**src/rtl/m3_commutation_sequencer.sv**
```systemverilog
// m3_commutation_sequencer
// Six-step trapezoidal commutation controller for a 3-phase bridge.
// Sequences IDLE -> ALIGN -> RUN -> STOP and produces the per-phase
// down1_up2 command (0 float, 1 low side, 2 high side). It also handles
// step rate (speed) and PWM duty (power) from pulse inputs.
// Optional feature macro: M3_BRAKE_EN (STOP drives all phases low side
// for braking; without it, STOP lets all phases float).
module m3_commutation_sequencer #(
   parameter int PERIOD_W    = 20,
   parameter int PERIOD_INIT = 100000,
   parameter int PERIOD_MIN  = 1000,
   parameter int PERIOD_STEP = 1000,
   parameter int ALIGN_CYC   = 200000,
   parameter int PWM_W       = 8,
   parameter int DUTY_INIT   = 64,
   parameter int DUTY_STEP   = 8
) (
   input  logic       clkI,
   input  logic       nRstI,
   input  logic       m3startI,
   input  logic       m3forceStopI,
   input  logic       m3invRotateI,
   input  logic       m3speedINCi,
   input  logic       m3speedDECi,
   input  logic       m3powerINCi,
   input  logic       m3powerDECi,
   output logic [1:0] aModeO,
   output logic [1:0] bModeO,
   output logic [1:0] cModeO,
   output logic [2:0] stepIdxO,
   output logic       runningO
);

   typedef enum logic [1:0] {IDLE, ALIGN, RUN, STOP} state_t;

   // The align time is counted in the step counter, so ALIGN_CYC must fit in PERIOD_W bits.
   localparam logic [PERIOD_W-1:0] P_INIT     = PERIOD_W'(PERIOD_INIT);
   localparam logic [PERIOD_W-1:0] P_MIN      = PERIOD_W'(PERIOD_MIN);
   localparam logic [PERIOD_W-1:0] P_STEP     = PERIOD_W'(PERIOD_STEP);
   localparam logic [PERIOD_W-1:0] ALIGN_LAST = PERIOD_W'(ALIGN_CYC - 1);
   localparam logic [PERIOD_W:0]   P_FAST_LIM = (PERIOD_W+1)'(PERIOD_MIN + PERIOD_STEP);
   localparam logic [PWM_W-1:0]    D_INIT     = PWM_W'(DUTY_INIT);
   localparam logic [PWM_W-1:0]    D_STEP     = PWM_W'(DUTY_STEP);
   localparam logic [PWM_W-1:0]    D_MAX      = {PWM_W{1'b1}};

`ifdef M3_BRAKE_EN
   localparam logic [1:0] STOP_MODE = 2'd1;
`else
   localparam logic [1:0] STOP_MODE = 2'd0;
`endif

   state_t              state_reg, state_next;
   logic [2:0]          step_idx_reg, step_idx_next;
   logic [PERIOD_W-1:0] step_cnt_reg, step_cnt_next;
   logic [PERIOD_W-1:0] period_reg, period_next;
   logic [PWM_W-1:0]    pwm_cnt_reg, pwm_cnt_next;
   logic [PWM_W-1:0]    duty_reg, duty_next;
   logic [5:0]          target;
   logic [5:0]          mode_next;
   logic [5:0]          mode_reg;
   logic [1:0]          hi_on;

   // Next-state, step sequencing, speed and power adjustment.
   always_comb begin
      state_next    = state_reg;
      step_idx_next = step_idx_reg;
      step_cnt_next = step_cnt_reg;
      period_next   = period_reg;
      pwm_cnt_next  = pwm_cnt_reg;
      duty_next     = duty_reg;
      unique case (state_reg)
         IDLE: begin
            if (m3startI && !m3forceStopI) begin
               state_next    = ALIGN;
               step_idx_next = '0;
               step_cnt_next = '0;
               pwm_cnt_next  = '0;
               period_next   = P_INIT;
               duty_next     = D_INIT;
            end
         end
         ALIGN: begin
            if (m3forceStopI) begin
               state_next = STOP;
            end else begin
               pwm_cnt_next = pwm_cnt_reg + 1'b1;
               if (step_cnt_reg == ALIGN_LAST) begin
                  state_next    = RUN;
                  step_cnt_next = '0;
               end else begin
                  step_cnt_next = step_cnt_reg + 1'b1;
               end
            end
         end
         RUN: begin
            if (m3forceStopI) begin
               state_next = STOP;
            end else begin
               pwm_cnt_next = pwm_cnt_reg + 1'b1;
               // >= so a freshly shortened period steps on the next cycle
               if (step_cnt_reg >= period_reg - 1'b1) begin
                  step_cnt_next = '0;
                  if (m3invRotateI)
                     step_idx_next = (step_idx_reg == 3'd0) ? 3'd5 : step_idx_reg - 1'b1;
                  else
                     step_idx_next = (step_idx_reg == 3'd5) ? 3'd0 : step_idx_reg + 1'b1;
               end else begin
                  step_cnt_next = step_cnt_reg + 1'b1;
               end
               if (m3speedINCi && !m3speedDECi) begin
                  period_next = ({1'b0, period_reg} >= P_FAST_LIM) ? period_reg - P_STEP : P_MIN;
               end else if (m3speedDECi && !m3speedINCi) begin
                  period_next = ({1'b0, period_reg} + {1'b0, P_STEP} > {1'b0, P_INIT})
                                ? P_INIT : period_reg + P_STEP;
               end
               if (m3powerINCi && !m3powerDECi) begin
                  duty_next = ({1'b0, duty_reg} + {1'b0, D_STEP} > {1'b0, D_MAX})
                              ? D_MAX : duty_reg + D_STEP;
               end else if (m3powerDECi && !m3powerINCi) begin
                  duty_next = (duty_reg < D_STEP) ? '0 : duty_reg - D_STEP;
               end
            end
         end
         STOP: begin
            if (!m3forceStopI) state_next = IDLE;
         end
         default: state_next = IDLE;
      endcase
   end

   // Desired phase pattern from the current step and PWM phase; stop request overrides at once.
   always_comb begin
      target = '0;
      hi_on  = (pwm_cnt_reg < duty_reg) ? 2'd2 : 2'd0;
      if (state_reg == IDLE) begin
         target = '0;
      end else if (state_reg == STOP || m3forceStopI) begin
         target = {3{STOP_MODE}};
      end else begin
         // packing {C, B, A}; high side chopped by PWM, low side held on
         case (step_idx_reg)
            3'd0:    target = {2'd0, 2'd1, hi_on};
            3'd1:    target = {2'd1, 2'd0, hi_on};
            3'd2:    target = {2'd1, hi_on, 2'd0};
            3'd3:    target = {2'd0, hi_on, 2'd1};
            3'd4:    target = {hi_on, 2'd0, 2'd1};
            3'd5:    target = {hi_on, 2'd1, 2'd0};
            default: target = '0;
         endcase
      end
   end

   // A phase never jumps directly between high and low side: it floats for one cycle first.
   generate
      for (genvar gi = 0; gi < 3; gi++) begin : g_phase
         logic [1:0] want;
         logic [1:0] cur;
         assign want = target[2*gi +: 2];
         assign cur  = mode_reg[2*gi +: 2];
         assign mode_next[2*gi +: 2] =
            ((want == 2'd2 && cur == 2'd1) || (want == 2'd1 && cur == 2'd2)) ? 2'd0 : want;
      end
   endgenerate

   // State, counters and registered phase commands.
   always_ff @(posedge clkI or negedge nRstI) begin
      if (!nRstI) begin
         state_reg    <= IDLE;
         step_idx_reg <= '0;
         step_cnt_reg <= '0;
         period_reg   <= P_INIT;
         pwm_cnt_reg  <= '0;
         duty_reg     <= D_INIT;
         mode_reg     <= '0;
      end else begin
         state_reg    <= state_next;
         step_idx_reg <= step_idx_next;
         step_cnt_reg <= step_cnt_next;
         period_reg   <= period_next;
         pwm_cnt_reg  <= pwm_cnt_next;
         duty_reg     <= duty_next;
         mode_reg     <= mode_next;
      end
   end

   assign aModeO   = mode_reg[1:0];
   assign bModeO   = mode_reg[3:2];
   assign cModeO   = mode_reg[5:4];
   assign stepIdxO = step_idx_reg;
   assign runningO = (state_reg == ALIGN) || (state_reg == RUN);

endmodule

```
**config.mk**
```make
export PLATFORM = ihp-sg13g2
export DESIGN_NAME = m3_commutation_sequencer
export DESIGN_NICKNAME = d
export VERILOG_FILES = /design/src/rtl/m3_commutation_sequencer.sv
export SDC_FILE = /design/constraint.sdc
export NUM_CORES = 1
export LEC_CHECK = 0
export ABC_AREA = 1
export BUFFER_PORTS_ARGS = -buffer_cell sg13g2_buf_2
export CORE_UTILIZATION = 40
export CTS_BUF_LIST = sg13g2_buf_4
export DETAILED_ROUTE_END_ITERATION = 6
export PLACE_DENSITY = 0.58
export SLEW_MARGIN = 20
export SYNTH_ARGS = -nofsm -noshare
export SYNTH_HDL_FRONTEND = slang
export SYNTH_SLANG_ARGS = --single-unit
```
**constraint.sdc**
```tcl
create_clock -name clkI -period 2.1 [get_ports clkI]
set_input_delay 0.105 -clock clkI [delete_from_list [all_inputs] [get_ports clkI]]
set_output_delay 0.105 -clock clkI [all_outputs]
set_load 0.1 [all_outputs]
```
**ihp-sg13g2_excerpts/config.mk**
```make
# Some lines of ihp-sg13g2/config.mk
# A value set with ?= is a default, which the design's own settings replace.
export DONT_USE_CELLS += \
sg13g2_lgcp_1 \
sg13g2_sighold \
sg13g2_slgcp_1 \
sg13g2_dfrbp_2
export MIN_ROUTING_LAYER    ?= Metal2
export MAX_ROUTING_LAYER    ?= Metal5
```
**ihp-sg13g2_excerpts/tech.lef**
```lef
# Some lines of ihp-sg13g2/lef/sg13g2_tech.lef
LAYER Metal1
  TYPE ROUTING ;
  DIRECTION HORIZONTAL ;
  PITCH 0.42 ;
  WIDTH 0.16 ;
END Metal1
LAYER Metal2
  TYPE ROUTING ;
  DIRECTION VERTICAL ;
  PITCH 0.48 ;
  WIDTH 0.20 ;
END Metal2
LAYER Metal3
  TYPE ROUTING ;
  DIRECTION HORIZONTAL ;
  PITCH 0.42 ;
  WIDTH 0.20 ;
END Metal3
LAYER Metal4
  TYPE ROUTING ;
  DIRECTION VERTICAL ;
  PITCH 0.48 ;
  WIDTH 0.20 ;
END Metal4
LAYER Metal5
  TYPE ROUTING ;
  DIRECTION HORIZONTAL ;
  PITCH 0.42 ;
  WIDTH 0.20 ;
END Metal5
# Some lines of ihp-sg13g2/lef/sg13g2_stdcell.lef
SITE CoreSite
  CLASS CORE ;
  SIZE 0.48 BY 3.78 ;
END CoreSite
```
**ihp-sg13g2_excerpts/setRC.tcl**
```tcl
# Some lines of ihp-sg13g2/setRC.tcl
# Resistance in kohm and capacitance in pF, per um of wire. Final timing uses extracted values instead.
set_layer_rc -layer Metal2 -resistance 2.53519E-03 -capacitance 1.69121E-04
set_layer_rc -layer Metal3 -resistance 1.54329E-03 -capacitance 1.82832E-04
set_layer_rc -layer Metal4 -resistance 6.31424E-04 -capacitance 1.66454E-04
set_layer_rc -layer Metal5 -resistance 6.84051E-04 -capacitance 8.57431E-05
set_wire_rc -signal -resistance 2.07259E-03 -capacitance 1.73072E-04
set_wire_rc -clock -resistance 2.48603E-03 -capacitance 1.44812E-04
```
**ihp-sg13g2_excerpts/cells.lib**
```liberty
/* Parts of the Liberty data used for synthesis and timing (excerpt, values as in the source). It
   holds, for a selection of cell families, the type with the most instances after synthesis (run
   1). Some cells of the worst setup path after layout (run 1) are included. Delay tables are given
   for some arcs of that path, cut to the rows and columns near its slews and loads. Where several
   tables fit an arc's edges, the slowest sets its delay; tables that set no delay on this path are
   left out. Further tables are examples, with their first few index points only. Everything else is
   left out. */
/* ihp-sg13g2/lib/sg13g2_stdcell_typ_1p20V_25C.lib */
library (sg13g2_stdcell_typ_1p20V_25C) {
  delay_model : table_lookup;
  capacitive_load_unit (1,pf);
  leakage_power_unit : "1pW";
  time_unit : "1ns";
  voltage_unit : "1V";
  nom_temperature : 25;
  nom_voltage : 1.2;
  operating_conditions (sg13g2_stdcell_typ_1p20V_25C) {
    process : 1;
    temperature : 25;
    voltage : 1.2;
  }
  power_lut_template (POWER_7x7ds1) {
    variable_1 : input_transition_time;
    variable_2 : total_output_net_capacitance;
  }
  lu_table_template (TIMING_DELAY_7x7ds1) {
    variable_1 : input_net_transition;
    variable_2 : total_output_net_capacitance;
  }
  cell (sg13g2_a21oi_1) {
    area : 9.072;
    cell_leakage_power : 114.477;
    pin (Y) {
      direction : "output";
      function : "!((A1*A2)+B1)";
      internal_power () {
        related_pin : "B1";
        rise_power (POWER_7x7ds1) {
          index_1 ("0.0186, 0.0966");
          index_2 ("0.001, 0.0234, 0.039");
          values ( \
            "0.00220478, 0.00264468, 0.0026041", \
            "0.00214634, 0.00240001, 0.00244723" \
          );
        }
      }
    }
    pin (A1) {
      direction : "input";
      capacitance : 0.00301392;
      rise_capacitance : 0.00298592;
      fall_capacitance : 0.00304192;
    }
    pin (A2) {
      direction : "input";
      capacitance : 0.00304949;
      rise_capacitance : 0.00309582;
      fall_capacitance : 0.00300316;
    }
    pin (B1) {
      direction : "input";
      capacitance : 0.00287829;
      rise_capacitance : 0.0029488;
      fall_capacitance : 0.00280779;
    }
  }
  cell (sg13g2_buf_2) {
    area : 9.072;
    pin (X) {
      direction : "output";
      function : "A";
      timing () {
        related_pin : "A";
        timing_sense : positive_unate;
        timing_type : combinational;
        cell_rise (TIMING_DELAY_7x7ds1) {
          index_1 ("0.0186, 0.0966");
          index_2 ("0.001, 0.0468");
          values ( \
            "0.0560683, 0.126202", \
            "0.0935084, 0.164723" \
          );
        }
      }
    }
    pin (A) {
      direction : "input";
      capacitance : 0.00261926;
      rise_capacitance : 0.002663;
      fall_capacitance : 0.00257552;
    }
  }
  cell (sg13g2_dfrbpq_1) {
    area : 48.9888;
    pin (Q) {
      direction : "output";
      function : "IQ";
      timing () {
        related_pin : "CLK";
        timing_sense : non_unate;
        timing_type : rising_edge;
        cell_fall (TIMING_DELAY_7x7ds1) {
          index_1 ("0.0186, 0.0966");
          index_2 ("0.001, 0.0234, 0.039");
          values ( \
            "0.154285, 0.209118, 0.243731", \
            "0.191894, 0.246853, 0.281603" \
          );
        }
      }
    }
    pin (CLK) {
      direction : "input";
      capacitance : 0.00276968;
      rise_capacitance : 0.00296935;
      fall_capacitance : 0.00253673;
    }
    pin (D) {
      direction : "input";
      capacitance : 0.00141962;
      rise_capacitance : 0.00140953;
      fall_capacitance : 0.00142972;
    }
    pin (RESET_B) {
      direction : "input";
      capacitance : 0.00508666;
      rise_capacitance : 0.00509659;
      fall_capacitance : 0.00507838;
    }
    ff (IQ,IQN) {
      clear : "RESET_B'";
      clocked_on : "CLK";
      next_state : "D";
    }
  }
  cell (sg13g2_inv_1) {
    area : 5.4432;
    cell_leakage_power : 63.0032;
    pin (Y) {
      direction : "output";
      function : "!(A)";
      timing () {
        related_pin : "A";
        timing_sense : negative_unate;
        timing_type : combinational;
        cell_rise (TIMING_DELAY_7x7ds1) {
          index_1 ("0.0186, 0.0966");
          index_2 ("0.001, 0.0234");
          values ( \
            "0.0205647, 0.0848969", \
            "0.0398334, 0.127379" \
          );
        }
      }
    }
    pin (A) {
      direction : "input";
      capacitance : 0.00286745;
      rise_capacitance : 0.0029192;
      fall_capacitance : 0.00281571;
    }
  }
  cell (sg13g2_nand2_1) {
    area : 7.2576;
    cell_leakage_power : 81.2456;
    pin (Y) {
      direction : "output";
      function : "!(A*B)";
      internal_power () {
        related_pin : "B";
        rise_power (POWER_7x7ds1) {
          index_1 ("0.0186, 0.0966, 0.174");
          index_2 ("0.001, 0.0234, 0.039");
          values ( \
            "0.00191815, 0.00206323, 0.00203896", \
            "0.00176814, 0.00192937, 0.00193448", \
            "0.00188254, 0.00186873, 0.00190522" \
          );
        }
      }
    }
    pin (A) {
      direction : "input";
      capacitance : 0.00288593;
      rise_capacitance : 0.00292764;
      fall_capacitance : 0.00284422;
    }
    pin (B) {
      direction : "input";
      capacitance : 0.00297812;
      rise_capacitance : 0.00309603;
      fall_capacitance : 0.0028602;
    }
  }
  cell (sg13g2_nand2_2) {
    area : 10.8864;
    pin (Y) {
      direction : "output";
      function : "!(A*B)";
      timing () {
        related_pin : "A";
        timing_sense : negative_unate;
        timing_type : combinational;
        cell_rise (TIMING_DELAY_7x7ds1) {
          index_1 ("0.0186, 0.0966, 0.174");
          index_2 ("0.001, 0.0468");
          values ( \
            "0.0204448, 0.0866931", \
            "0.0389719, 0.129352", \
            "0.0479238, 0.162963" \
          );
        }
      }
    }
    pin (A) {
      direction : "input";
      capacitance : 0.00559162;
      rise_capacitance : 0.00568422;
      fall_capacitance : 0.00549903;
    }
    pin (B) {
      direction : "input";
      capacitance : 0.00571313;
      rise_capacitance : 0.00595231;
      fall_capacitance : 0.00547395;
    }
  }
  cell (sg13g2_nor2_1) {
    area : 7.2576;
    cell_leakage_power : 82.9235;
    pin (Y) {
      direction : "output";
      function : "!(A+B)";
    }
    pin (A) {
      direction : "input";
      capacitance : 0.00304068;
      rise_capacitance : 0.00301218;
      fall_capacitance : 0.00306918;
    }
    pin (B) {
      direction : "input";
      capacitance : 0.00291906;
      rise_capacitance : 0.00299277;
      fall_capacitance : 0.00284534;
    }
  }
  cell (sg13g2_nor4_2) {
    area : 21.7728;
    pin (Y) {
      direction : "output";
      function : "!(A+B+C+D)";
      timing () {
        related_pin : "D";
        timing_sense : negative_unate;
        timing_type : combinational;
        cell_rise (TIMING_DELAY_7x7ds1) {
          index_1 ("0.0186, 0.0966, 0.174");
          index_2 ("0.001, 0.0468");
          values ( \
            "0.0622659, 0.339914", \
            "0.0865372, 0.365531", \
            "0.10441, 0.392836" \
          );
        }
      }
    }
    pin (A) {
      direction : "input";
      capacitance : 0.00575888;
      rise_capacitance : 0.00569235;
      fall_capacitance : 0.0058254;
    }
    pin (B) {
      direction : "input";
      capacitance : 0.00571716;
      rise_capacitance : 0.00569981;
      fall_capacitance : 0.0057345;
    }
    pin (C) {
      direction : "input";
      capacitance : 0.00567206;
      rise_capacitance : 0.00570015;
      fall_capacitance : 0.00564397;
    }
    pin (D) {
      direction : "input";
      capacitance : 0.00553397;
      rise_capacitance : 0.00571868;
      fall_capacitance : 0.00534926;
    }
  }
  cell (sg13g2_xnor2_1) {
    area : 14.5152;
    pin (Y) {
      direction : "output";
      function : "!(A^B)";
      timing () {
        related_pin : "B";
        timing_sense : positive_unate;
        timing_type : combinational;
        when : "A";
        cell_fall (TIMING_DELAY_7x7ds1) {
          index_1 ("0.0186, 0.0966");
          index_2 ("0.001, 0.0234");
          values ( \
            "0.0719399, 0.16319", \
            "0.103958, 0.197621" \
          );
        }
      }
    }
    pin (A) {
      direction : "input";
      capacitance : 0.00562179;
      rise_capacitance : 0.00565498;
      fall_capacitance : 0.0055886;
    }
    pin (B) {
      direction : "input";
      capacitance : 0.00508831;
      rise_capacitance : 0.00510961;
      fall_capacitance : 0.00506701;
    }
  }
}
```
## Word level (Yosys, flattened, before mapping)

Index checks and enable logic that the tools add are counted.

| word-level totals | value |
|---|---|
| latch bits | 0 |
| memory bits (writable) | 0 |
| memory bits (read-only) | 0 |
| output and inout port bits | 10 |
| bits of input ports | 9 |
| memories kept | 0 |
| logic and storage cells | 131 |
| flip-flop bits (word level) | 67 |

| operators by class | value |
|---|---|
| mux-type cells | 43 |
| reductions and logical operators | 33 |
| $add $sub $neg | 11 |
| $mul | 0 |
| eq/ne operators | 31 |
| bitwise logic cells | 0 |
| div/mod/pow operators | 0 |
| shift operators | 0 |
| $lt $le $gt $ge | 6 |

Operators by type and width:

| cell | count |
|---|---|
| 2-to-1 mux 20 bit | 11 |
| 2-to-1 mux 8 bit | 8 |
| one-hot mux 20 bit (3 select lines) | 1 |
| one-hot mux 20 bit (2 select lines) | 1 |
| one-hot mux 6 bit (6 select lines) | 1 |
| one-hot mux 8 bit (2 select lines) | 2 |
| adder 20 x 10 -> 21 bit (second input constant) | 1 |
| greater-than comparator 21 x 17 -> 1 bit (second input constant) | 1 |
| adder 20 x 1 -> 20 bit (second input constant) | 1 |
| adder 20 x 10 -> 20 bit (second input constant) | 1 |
| == test 20 x 18 -> 1 bit (second input constant) | 1 |
| greater-or-equal comparator 20 x 11 -> 1 bit (second input constant) | 1 |
| greater-or-equal comparator 20 bit | 1 |
| AND reduction 4 bit | 5 |
| subtractor 20 x 1 -> 20 bit (second input constant) | 1 |
| subtractor 20 x 10 -> 20 bit (second input constant) | 1 |
| 2-to-1 mux 2 bit | 9 |
| 2-to-1 mux 3 bit | 6 |
| == test 2 bit (second input constant) | 8 |
| == test 2 x 1 -> 1 bit (second input constant) | 7 |
| inequality test 2 bit (second input constant) | 7 |
| 2-to-1 mux 6 bit | 2 |
| logical AND 1 bit | 11 |
| adder 8 x 4 -> 9 bit (second input constant) | 1 |
| other kinds (22) | 35 |

## Depth between registers and ports, before layout

Gate-level depths: netlist (run 1).

| depth | value |
|---|---|
| word-level depth | 9 |
| depth in mapped cells | 24 |

## Worst setup path after synthesis (run 1)

OpenSTA, ideal clock, no wires.

| path | value |
|---|---|
| path kind | reg-to-reg |
| from | register period_reg[4] |
| to | register step_cnt_reg[0] |
| data arrival time | 1.603 ns |
| path buffers | 2 |
| path slack | 0.379 ns |
| setup time | 0.118 ns |
| clock period less this slack | 1.721 ns |
| cell stages (with the launch flop) | 18 |
| cell sequence | dfrbpq_1 > nor2_2 > nand3_1 > buf_4 > nor3_2 > nand3_1 > nor2_2 > nand2_2 > xnor2_1 > inv_1 > o21ai_1 > nor4_2 > nand2_2 > nand2_2 > buf_8 > nand2_2 > nand2_2 > nand2_2 |

| on the way | value |
|---|---|
| word-level cells in the longest chain between the ends | 5 |

RTL lines:

| what | line | text |
|---|---|---|
| from (decl) | 55 | `logic [PERIOD_W-1:0] period_reg, period_next;` |
| from (signal assigned) | 179 | `period_reg <= period_next;` |
| subtractor 20 x 1 -> 20 bit | 101 | `if (step_cnt_reg >= period_reg - 1'b1) begin` |
| greater-or-equal comparator 20 bit | 101 |  |
| 2-to-1 mux 20 bit | 101 |  |
| 2-to-1 mux 20 bit | 96 | `if (m3forceStopI) begin` |
| one-hot mux 20 bit (3 select lines) | 71 | `unique case (state_reg)` |
| to (signal assigned) | 178 | `step_cnt_reg <= step_cnt_next;` |
| to (decl) | 54 | `logic [PERIOD_W-1:0] step_cnt_reg, step_cnt_next;` |

No other way between the ends. The select of a mux whose other input is x is not followed.
A chain may end at the register's enable or synchronous reset.

## Worst setup path after layout (run 1)

| path | value |
|---|---|
| from | register period_reg[3] |
| to | register step_idx_reg[1], in the netlist stepIdxO[1] |

| on the way | value |
|---|---|
| word-level cells in the longest chain between the ends | 4 |

RTL lines:

| what | line | text |
|---|---|---|
| subtractor 20 x 1 -> 20 bit | 101 |  |
| greater-or-equal comparator 20 bit | 101 |  |
| inequality test 2 bit (no line) | - |  |
| AND reduction 4 bit (no line) | - |  |
| to (signal assigned) | 177 | `step_idx_reg <= step_idx_next;` |
| to (decl) | 53 | `logic [2:0] step_idx_reg, step_idx_next;` |

No other way between the ends.

## Cells and area after synthesis (run 1), for the excerpt's cell types

Instances and area:

| cell | count | total area (um^2) |
|---|---|---|
| inv_1 | 92 | 500.8 |
| nand2_1 | 89 | 645.9 |
| nor2_1 | 74 | 537.1 |
| a21oi_1 | 63 | 571.5 |
| dfrbpq_1 | 62 | 3037.3 |
| xnor2_1 | 40 | 580.6 |
| nand2_2 | 9 | 98.0 |
| buf_2 | 2 | 18.1 |
| nor4_2 | 1 | 21.8 |
| types not in the excerpt (22) | 182 | 1781.1 |
| total | 614 | 7792.2 |

## Worst setup path after layout (run 1), arc by arc

Loads are pin plus wire capacitance. Wire resistance can move a delay away from a plain table lookup.

| start of the path | value |
|---|---|
| path kind | reg-to-reg |
| clock arrival at the launching flip-flop | 0.2811 ns |

Arc by arc:

| cell | pins | edge in and out | wire delay to the input (ns) | input transition (ns) | fanout | load (pF) | arc delay (ns) | arrival at the output (ns) |
|---|---|---|---|---|---|---|---|---|
| dfrbpq_1 | CLK->Q | rise->fall | 0.0000 | 0.0412 | 4 | 0.0231 | 0.2192 | 0.5003 |
| nor2_2 | B->Y | fall->rise | 0.0003 | 0.0772 | 3 | 0.0125 | 0.0868 | 0.5874 |
| nand3_1 | C->Y | rise->fall | 0.0000 | 0.0752 | 2 | 0.0101 | 0.1326 | 0.7200 |
| nor3_2 | B->Y | fall->rise | 0.0001 | 0.1108 | 4 | 0.0167 | 0.1641 | 0.8842 |
| nand3_1 | C->Y | rise->fall | 0.0003 | 0.1449 | 3 | 0.0140 | 0.1787 | 1.0631 |
| buf_1 | A->X | fall->fall | 0.0001 | 0.1471 | 1 | 0.0068 | 0.1134 | 1.1767 |
| nor2_2 | B->Y | fall->rise | 0.0001 | 0.0341 | 3 | 0.0153 | 0.0803 | 1.2571 |
| nand2_2 | A->Y | rise->fall | 0.0001 | 0.0805 | 3 | 0.0132 | 0.0754 | 1.3325 |
| xnor2_1 | B->Y | fall->fall | 0.0001 | 0.0669 | 2 | 0.0063 | 0.1136 | 1.4463 |
| inv_1 | A->Y | fall->rise | 0.0000 | 0.0590 | 1 | 0.0041 | 0.0412 | 1.4875 |
| o21ai_1 | A2->Y | rise->fall | 0.0000 | 0.0321 | 2 | 0.0134 | 0.0965 | 1.5840 |
| nor4_2 | D->Y | fall->rise | 0.0001 | 0.0956 | 1 | 0.0072 | 0.1239 | 1.7081 |
| nand2_2 | B->Y | rise->fall | 0.0001 | 0.1262 | 1 | 0.0066 | 0.0770 | 1.7852 |
| nand2_2 | A->Y | fall->rise | 0.0001 | 0.0425 | 6 | 0.0378 | 0.0846 | 1.8698 |
| buf_2 | A->X | rise->rise | 0.0012 | 0.0937 | 3 | 0.0110 | 0.1077 | 1.9788 |
| nand3_1 | A->Y | rise->fall | 0.0001 | 0.0361 | 1 | 0.0045 | 0.0716 | 2.0504 |
| nand2_1 | B->Y | fall->rise | 0.0000 | 0.0825 | 1 | 0.0033 | 0.0556 | 2.1061 |

| end of the path | value |
|---|---|
| data arrival time | 2.1061 ns |
| data required time | 2.2644 ns |
| path slack | 0.1583 ns |

==> qor.yml, run 1 <==
drt-vias-per-instance: 5.98
gr-usage-all-layers_pct: 6.70
cts_root_buf: "buf_4"
grt_use_metal2_pct: 16.3
htreeDepth: 4
synth_cells: 614
crit_fanout: 6
synth_comb_area_leader: "simple AND/OR/NAND/NOR gates"
numCtsBuffers: 17
fin_crit_sh_pct: 92.5
fin_util_pct: 44.2
num-nets-final: 683
peakVddDrop_mv: 14.7
core_um2: 18900
numClockSinks: 62
vias: 4029
clk_path_buf_depth: 2
yosys_warnings: 1
crit_chain: "nor2_2 > nand3_1 > nor3_2 > nand3_1 > buf_1 > nor2_2 > nand2_2 > xnor2_1 > inv_1 > o21ai_1 > nor4_2 > nand2_2 > nand2_2 > buf_2 > nand3_1 > nand2_1"
crit_path_max_incr_delay_ps: 220
synth.cell_area_um2: 7790
worstPathArrival_ps: 2110
setup_ws_ps: 158
drtPass1Iterations: 4
ant_nets: 0
place_congestion: 0.477
relSlewSlack_pct: 85.3
antenna_found_initial: 0
max_clock_freq_mhz: 515
tns_ps: 0
muxShareOfSynthArea_pct: 0
power_uw: 4680
busiest_layer: "Metal2"
dp_hpwl_um: 11300
synth-compound-area-share_pct: 15.4
place_inst: 645
crit_path_start_kind: "flip-flop"
grt_overflow: 0
drive_gt1_share_pct: 10.1
wl_metal2_um: 7690
die_x_um: 175
path_clk_slew_ps: 40
largest_reg_flops: 20
die_h_um: 175
num_rows: 36
grt_max_degree: 17
slew_viol_final: 0
tightest_slew_ps: 369
endpoint_kind: "flip-flop"
fin_skew_ps: 7.88
syn_area_per_cell_um2: 12.7
first_iter_violations: 242
grt_pass1_vias: 4089
start_util_pct: 41.1
post-place-ws_ps: 83.6
hold_class: "primary input to asynchronous set/reset pin"
port_buffers: 18
cp.required_ps: 2260
area_growth_pct: 7.43
status: "finished, violations left"
ctsHoldBuffers: 0
use_metal4_pct: 0
grt_pass1_wl_um: 24000
diodes: 0
violations: "fanout limit"
ys_seq_area_share_pct: 39.0
ys_ff_latch: 62
n_tap_cell: 0
power_density_nw_per_um2: 558
wl_um: 14500
drv_cap: 0
wl_per_cell_um: 21.5
drv_fanout: 1
p_leak_uw: 0.679
use_metal3_pct: 11.0
dieArea_um2: 30500
metal3RoutedLength_um: 6440
route.metal4.wl_um: 377
worstSetupPathType: "flip-flop to flip-flop"
slowest_stage: "dfrbpq_1"
fin_crit_ps: 1940
yosys.area_share.xor_xnor_pct: 7.82
pin_count: 19
cts_tree: "built"
synth_simple_gate_area_share_pct: 29.2
yosysUniqueCellTypes: 31
hold_violations: 0
drc: 0
setup_viol: 0
fin_cells: 674
syn_nets: 623
insertion_delay_ps: 290
rsz0062_at_grt: "false"
[final cells by class]
cell class / instances / area, µm²
clock buffer: 17 / 247
inverter: 94 / 515
timing repair buffer: 57 / 461
clock inverter: 2 / 10.9
fill: 1223 / 10600
sequential: 62 / 3040
multi-input combinational: 442 / 4100
[per-layer routing]
metal | vias up | share of wire [%]
Metal1 | 2173 | -
Metal5 | - | 0
Metal4 | 0 | 2.6
Metal3 | 70 | 44
Metal2 | 1786 | 53
[cells in the final DEF (no fill, tap or decap), types with 22 or more instances in the layout]
| cell | count |
|---|---|
| inv_1 | 94 |
| nand2_1 | 87 |
| nor2_1 | 71 |
| a21oi_1 | 63 |
| dfrbpq_1 | 61 |
| o21ai_1 | 41 |
| xnor2_1 | 40 |
| nand3_1 | 34 |
| buf_1 | 34 |
| nor3_1 | 31 |
| buf_2 | 22 |
[per-stage QoR]
step	instance area, µm²	hold WS (ps)
final	8370	61.8
after global routing	8370	31.5
after CTS	8260	51.1
after detailed placement	8010	291
after global placement	8010	285
after floorplan	7790	202
[cell families (layout without fill, tap and decap cells)]
logic type                count (synthesis)  count (layout)
DFF                                      62              62
buffers and inverters                   110             170
xor gates and xnor gates                 42              42
AOI/OAI and AO/OA                       126             126
and+or+nand+nor                         274             274
[timing repair]
action,CTS,global route
setup buffers,0,10
endpoints found under the setup margin,0,30
resized for setup,0,11
[synthesized netlist by cell type, drive strengths merged]
cell type / instances / area (µm²)
nand3: 34 / 308
a22oi: 17 / 184
nand2: 98 / 744
o21ai: 41 / 372
nand2b: 7 / 63.5
a21oi: 64 / 586
a221oi: 2 / 29.0
nand3b: 2 / 25.4
inv: 94 / 515
nor2b: 8 / 76.2
nor2: 79 / 591
or2: 1 / 9.07
nor3: 34 / 330
xnor2: 40 / 581
buf: 16 / 160
a21o: 2 / 25.4
dfrbpq: 62 / 3040
and2: 3 / 27.2
xor2: 2 / 29.0
nor4: 4 / 54.4
nand4: 4 / 43.5
[critical path: cells and delay by family (launching register included)]
kind	cells	cell delay, ps
DFF	1	220
buffers and inverters	3	260
and+or+nand+nor	11	1130
AOI/OAI and AO/OA	1	100
xor gates and xnor gates	1	110
[worst paths after layout]
kind / start / end / slack [ps] / depth (start not counted)
setup / recovery: period_reg[3]$_DFFE_PN0P_ / stepIdxO[1]$_DFFE_PN0P_ / 160 / 16
hold / removal: nRstI / step_cnt_reg[10]$_DFFE_PN0P_ / 60 / 1
setup reg to reg: period_reg[3]$_DFFE_PN0P_ / stepIdxO[1]$_DFFE_PN0P_ / 160 / 16
hold reg to reg: pwm_cnt_reg[2]$_DFFE_PN0P_ / pwm_cnt_reg[2]$_DFFE_PN0P_ / 300 / 2
max in group asynchronous: nRstI / mode_reg[5]$_DFF_PN0_ / 1370 / 4
min in group clkI: m3forceStopI / state_reg[0]$_DFFE_PN0P_ / 70 / 3
[where the power goes]
group / internal [µW] / total [µW] / switching, µW
sequential: 2010 / 2220 / 208
combinational: 622 / 1870 / 1250
clock: 297 / 588 / 291
total: 2930 / 4680 / 1740
No activity file was read; power rests on OpenSTA's default activity.
==> inputs of run 2 (changes only) <==
- ABC_AREA: 1 -> default
==> run 2 against run 1 <==
Against the previous run:
- the run still ends with fanout limit unresolved
- register-to-register slack barely moved
- die area rose by 7.4%
- clock-buffer cell count did not move
- sequential share of layout area fell by 2.6 points
- final cell count rose by 3.3%
- clock skew barely moved
- routed wire length rose by 19%
- non-clock buffer count rose by 33
- largest power group unchanged
==> qor.yml, run 2 <==
hold_class: "primary input to asynchronous set/reset pin"
place_congestion: 0.465  # -2.5%
wl_per_cell_um: 24.8  # +15%
yosys.area.top_type: "dfrbpq_1"
synth_cells: 648  # +5.5%
clk_path_buf_depth: 2  # unchanged
fin_crit_sh_pct: 92.3  # -0.17 points
area_growth_pct: 5.71
wl_um: 17200  # +19%
worstSetupPathType: "flip-flop to flip-flop"
hold-worst-slack_ps: 66.7  # +4.85 ps
r2r_start: "period_reg[3]$_DFFE_PN0P_"
ys_ff_latch: 62  # unchanged
relSlewSlack_pct: 84.9  # -0.42 points
die_h_um: 181  # +3.6%
grt_max_degree: 17  # unchanged
insertion_delay_ps: 290  # about the same
dieArea_um2: 32700  # +7.4%
antenna_found_initial: 0  # unchanged
fin_crit_ps: 1940  # -3.48 ps
slew_viol_final: 0  # unchanged
p_leak_uw: 0.766  # +13%
synth_top_area_share_pct: 35.7  # -3.3 points
n_tap_cell: 0  # unchanged
syn_nets: 657  # +5.5%
vias: 4665  # +16%
wl_metal2_um: 8760  # +14%
drt-vias-per-instance: 6.70  # +12%
worstRegToRegCells: 12  # -4
place_area_um2: 8680  # +8.4%
cts_tree: "built"
fin_util_pct: 43.1  # -1.1 points
worstPathArrival_ps: 2100  # about the same
numClockSinks: 62  # unchanged
ys_seq_area_share_pct: 35.7  # -3.3 points
synthTopCellsByCount: "o21ai_1, dfrbpq_1, nand2_1, nor2_1, a21oi_1"
crit_chain: "or2_1 > or4_1 > buf_4 > buf_2 > nor3_2 > a22oi_1 > a221oi_1 > nand3_1 > a221oi_1 > buf_2 > mux2_1 > nand4_1"
fin_skew_ps: 7.51  # -0.373 ps
r2r_end: "stepIdxO[1]$_DFFE_PN0P_"
ant_nets: 0  # unchanged
path_clk_slew_ps: 40  # about the same
drv_cap: 0  # unchanged
grt_overflow: 0  # unchanged
gr-usage-all-layers_pct: 7.27  # +0.57 points
num-nets-final: 705  # +3.2%
status: "finished, violations left"
crit_path_start_kind: "flip-flop"
grt_pass1_vias: 4584  # +12%
drc: 0  # unchanged
drtPass1Iterations: 5  # +1
final_area_um2: 9000  # +7.5%
route.metal4.wl_um: 762  # +100%
metal3RoutedLength_um: 7710  # +20%
synth_area_leaders: "dfrbpq_1, o21ai_1, a21oi_1"
max_clock_freq_mhz: 516  # +0.18%
die_x_um: 181  # +3.6%
diodes: 0  # unchanged
yosys_warnings: 1  # unchanged
pin_count: 19  # unchanged
tightest_slew_ps: 379  # +10.5 ps
multi_input_area_um2: 4800  # +17%
cp.required_ps: 2260  # about the same
dp_hpwl_um: 13400  # +19%
port_buffers: 18  # unchanged
layout_commonest_cell: "o21ai_1"
crit_fanout: 7  # +1
ff_latch_area_um2: 3040  # about the same
fillers: 1350  # +10%
hold_violations: 0  # unchanged
violations: "fanout limit"
slowest_stage: "or4_1"
yosys.cell_count.top_type: "o21ai_1"
endpoint_kind: "flip-flop"
setup_viol: 0  # unchanged
num_rows: 38  # +5.6%
largest_reg_flops: 20  # unchanged
most-common-layout-cells: "o21ai_1, buf_1, dfrbpq_1"
numCtsBuffers: 17  # unchanged
drv_fanout: 1  # unchanged
ys.flop_type: "dfrbpq_1"
htreeDepth: 4  # unchanged
yosysUniqueCellTypes: 33  # +6.5%
cts_root_buf: "buf_4"
drive_gt1_share_pct: 7.47  # -2.6 points
fin_cells: 696  # +3.3%
synth.cell_area_um2: 8510  # +9.3%
r2r_slack_ps: 160  # about the same
first_iter_violations: 392  # +62%
power_density_nw_per_um2: 513  # -8.1%
place_inst: 674  # +4.5%
core_um2: 20900  # +10%
grt_pass1_wl_um: 28100  # +17%
start_util_pct: 40.8  # -0.38 points
crit_path_max_incr_delay_ps: 220  # about the same
peakVddDrop_mv: 5.62  # -62%
syn_area_per_cell_um2: 13.1  # +3.5%
## run 2: cell types whose count changed after synthesis, moves of 9 or more
cell      before  now
and2_1         3   15
buf_1         11   50
inv_1         92   35
xnor2_1       40   27
nor2_1        74   58
nand2_1       89   58
nor2b_1        7   19
a21oi_1       63   54
o21ai_1       41   73
a221oi_1       2   17
a21o_1         2   11
nand2b_1       7   23
nand2_2        9    0
## run 2: repair_timing
item	in CTS	in global routing
endpoints found under the setup margin	0	20
hold endpoints to repair	0	1
resized for setup	0	7
setup buffers	0	2
hold buffers	0	1
## run 2: metrics by stage
step | total power (µW) | worst slack (ps) | TNS, ps
after global placement | 3980 | 141 | 0
final | 4620 | 162 | 0
after floorplan | 3570 | 178 | 0
after global routing | 4930 | -13.5 | -23.2
after detailed placement | 4020 | 75.0 | 0
after CTS | 4620 | 54.1 | 0
## run 2: power breakdown
part	internal (µW)	switching, µW	total, µW
Sequential	1950	168	2110
Clock	297	296	593
Combinational	633	1280	1910
Total	2880	1740	4620
## run 2: kinds of logic (layout without fill, tap and decap cells)
group	after synthesis	after routing	share of synthesized area, %
compound gates	175	175	20.7
buf+inv	96	144	8.16
flops	62	62	35.7
xor+xnor	33	33	5.63
simple gates	279	279	29.2
mux	3	3	0.639
## run 2: final cells by class
type	instances	area share, %
Clock buffer	17	2.74
Clock inverter	2	0.121
Inverter	35	2.12
Multi-Input combinational cell	490	53.4
Sequential cell	62	33.7
Timing Repair Buffer	90	7.92
## run 2: worst max path at each step
stage | from | endpoint | slack [ps] | cells after the start
CTS | period_reg[8]$_DFFE_PN0P_ | step_cnt_reg[7]$_DFFE_PN0P_ | 50 | 11
detailed placement | period_reg[8]$_DFFE_PN0P_ | step_cnt_reg[7]$_DFFE_PN0P_ | 70 | 11
global route | period_reg[3]$_DFFE_PN0P_ | stepIdxO[1]$_DFFE_PN0P_ | -10 | 12
global placement | period_reg[3]$_DFFE_PN0P_ | step_cnt_reg[5]$_DFFE_PN0P_ | 140 | 11
floorplan | period_reg[3]$_DFFE_PN0P_ | stepIdxO[1]$_DFFE_PN0P_ | 180 | 14
finish | period_reg[3]$_DFFE_PN0P_ | stepIdxO[1]$_DFFE_PN0P_ | 160 | 12
## run 2: critical path, delay by kind of cell, from the launching register on
family / cells / cell delay [ps]
AO/OA/AOI/OAI: 3 / 440
buffers and inverters: 3 / 350
flip-flops: 1 / 200
multiplexers: 1 / 170
AND/OR/NAND/NOR: 5 / 650
## run 2: layer usage
metal,GRT usage (%),vias to the layer above,part of all wire (%)
Metal1,-,2382,-
Metal2,18.0,2126,51
Metal3,11.6,153,45
Metal4,0.301,4,4.4
Metal5,0,-,0.058
==> inputs of run 3 (changes only) <==
- CELL_PAD_IN_SITES_DETAIL_PLACEMENT: default -> 1
- CELL_PAD_IN_SITES_GLOBAL_PLACEMENT: default -> 1
- PLACE_DENSITY: 0.58 -> 0.71
==> run 3 against run 2 <==
Against the previous run:
- the run still ends with fanout limit unresolved
- setup slack worse by 71 ps
- routed wire length up 12%
- fmax down 3.5%
- core utilization up 0.16 points
- combinational power up 4%
- critical path depth unchanged
- clock power about the same
- flip-flop and latch count unchanged
- worst hold slack worse by 35 ps
- sequential share of layout area down 0.10 points
- register-to-register slack worse by 70 ps
- clock-buffer cell count unchanged
- largest cell class unchanged
- highest routed layer is now Metal4
==> qor.yml, run 3 (synthesis results as in run 2) <==
worstSetupPathType: "flip-flop to flip-flop"
grt_max_degree: 17  # unchanged
fin_crit_sh_pct: 95.7  # +3.4 points
num-nets-final: 708  # +0.43%
ant_nets: 0  # unchanged
insertion_delay_ps: 290  # about the same
setup_viol: 0  # unchanged
dieArea_um2: 32700  # unchanged
start_util_pct: 40.8  # unchanged
hold_violations: 0  # unchanged
area_growth_pct: 6.09
peakVddDrop_mv: 10.3  # +83%
pin_count: 19  # unchanged
first_iter_violations: 352  # -10%
cts_root_buf: "buf_4"
slew_viol_final: 0  # unchanged
fin_util_pct: 43.2  # +0.16 points
crit_chain: "or2_1 > or4_1 > buf_2 > o21ai_1 > a221oi_1 > or4_1 > and4_1 > and2_1 > a221oi_1 > buf_2 > mux2_1 > nand4_1"
vias: 4714  # +1.1%
path_clk_slew_ps: 40  # about the same
grt_overflow: 0  # unchanged
drive_gt1_share_pct: 8.01  # +0.54 points
drv_cap: 0  # unchanged
setup_ws_ps: 91.2  # -70.6 ps
fin_skew_ps: 8.32  # +0.810 ps
core_um2: 20900  # unchanged
die_x_um: 181  # unchanged
worstPathArrival_ps: 2180  # +80 ps
power_uw: 4700  # +1.8%
violations: "fanout limit"
drc: 0  # unchanged
numCtsBuffers: 17  # unchanged
wl_um: 19200  # +12%
place_congestion: 0.441  # -5.1%
crit_path_max_incr_delay_ps: 310  # +90 ps
power_density_nw_per_um2: 520  # +1.4%
place_inst: 672  # -0.30%
drt-vias-per-instance: 6.74  # +0.62%
layout_commonest_cell: "o21ai_1"
port_buffers: 18  # unchanged
dp_hpwl_um: 14800  # +11%
drtPass1Iterations: 4  # -1
htreeDepth: 4  # unchanged
cts_tree: "built"
max_clock_freq_mhz: 498  # -3.5%
most-common-layout-cells: "o21ai_1, buf_1, dfrbpq_1"
drv_fanout: 1  # unchanged
tightest_slew_ps: 390  # +10.6 ps
clk_path_buf_depth: 2  # unchanged
diodes: 0  # unchanged
slowest_stage: "or4_1"
n_tap_cell: 0  # unchanged
relSlewSlack_pct: 84.5  # -0.42 points
largest_reg_flops: 20  # unchanged
fin_cells: 699  # +0.43%
gr-usage-all-layers_pct: 7.93  # +0.66 points
cp.required_ps: 2270  # about the same
cp_top_family: "simple AND/OR/NAND/NOR gates"
fin_crit_ps: 2010  # +70.6 ps
num_rows: 38  # unchanged
antenna_found_initial: 0  # unchanged
post-place-ws_ps: -60.4  # -135 ps
endpoint_kind: "flip-flop"
hold_class: "primary input to flip-flop"
path_buf_inv: 2  # -1
status: "finished, violations left"
crit_path_start_kind: "flip-flop"
numClockSinks: 62  # unchanged
die_h_um: 181  # unchanged
grt_pass1_wl_um: 30600  # +8.9%
p_leak_uw: 0.702  # -8.4%
grt_pass1_vias: 4790  # +4.5%
crit_fanout: 7  # unchanged
wl_per_cell_um: 27.5  # +11%
[run 3: final cells by class]
| type | instances | area, µm² |
|---|---|---|
| Fill cell | 1548 | 11900 |
| Multi-Input combinational cell | 490 | 4800 |
| Sequential cell | 62 | 3040 |
| Timing Repair Buffer | 93 | 742 |
| Clock buffer | 17 | 247 |
| Inverter | 35 | 191 |
| Clock inverter | 2 | 10.9 |
[run 3: repair_timing]
item	in CTS	in global routing
endpoints found under the setup margin	20	20
setup buffers	1	7
pin swaps	1	6
hold buffers	0	0
gates resized for setup	1	9
[run 3: worst paths after layout]
path	from	to	slack [ps]	cells past startpoint
worst max-delay path	period_reg[3]$_DFFE_PN0P_	stepIdxO[1]$_DFFE_PN0P_	90	12
worst min-delay path	m3startI	state_reg[0]$_DFFE_PN0P_	30	3
worst max register to register	period_reg[3]$_DFFE_PN0P_	stepIdxO[1]$_DFFE_PN0P_	90	12
worst min register to register	pwm_cnt_reg[2]$_DFFE_PN0P_	pwm_cnt_reg[2]$_DFFE_PN0P_	300	1
max in group asynchronous	nRstI	mode_reg[0]$_DFF_PN0_	1370	4
min in group asynchronous	nRstI	step_cnt_reg[6]$_DFFE_PN0P_	90	1
[run 3: where the power goes]
| part | switching (µW) | total (µW) | internal [µW] |
|---|---|---|---|
| sequential | 167 | 2120 | 1950 |
| combinational | 1330 | 1990 | 655 |
| clock | 298 | 595 | 297 |
[run 3: through the flow]
stage / hold slack, ps / cell area [µm²] / TNS [ps]
after floorplan: 202 / 8510 / 0
after global placement: 291 / 8670 / 0
after detailed placement: 300 / 8670 / -875
after CTS: 12.2 / 8940 / 0
after global routing: 13.9 / 9030 / -18.8
final: 31.2 / 9030 / 0
[run 3: metal layers]
layer / vias up / wire length (µm) / global-route usage (%)
Metal1: 2397 / - / -
Metal2: 2210 / 10100 / 20.4
Metal5: - / 0 / 0
Metal3: 107 / 8450 / 12.2
Metal4: 0 / 690 / 0.0820
[run 3: worst reg2reg max path, stage by stage, from the launching register on]
cell      delay [ps]
dfrbpq_1         190
or2_1            140
or4_1            310
buf_2            120
o21ai_1          140
a221oi_1         110
or4_1            200
and4_1            90
and2_1            80
a221oi_1         150
buf_2            150
mux2_1           180
nand4_1           40
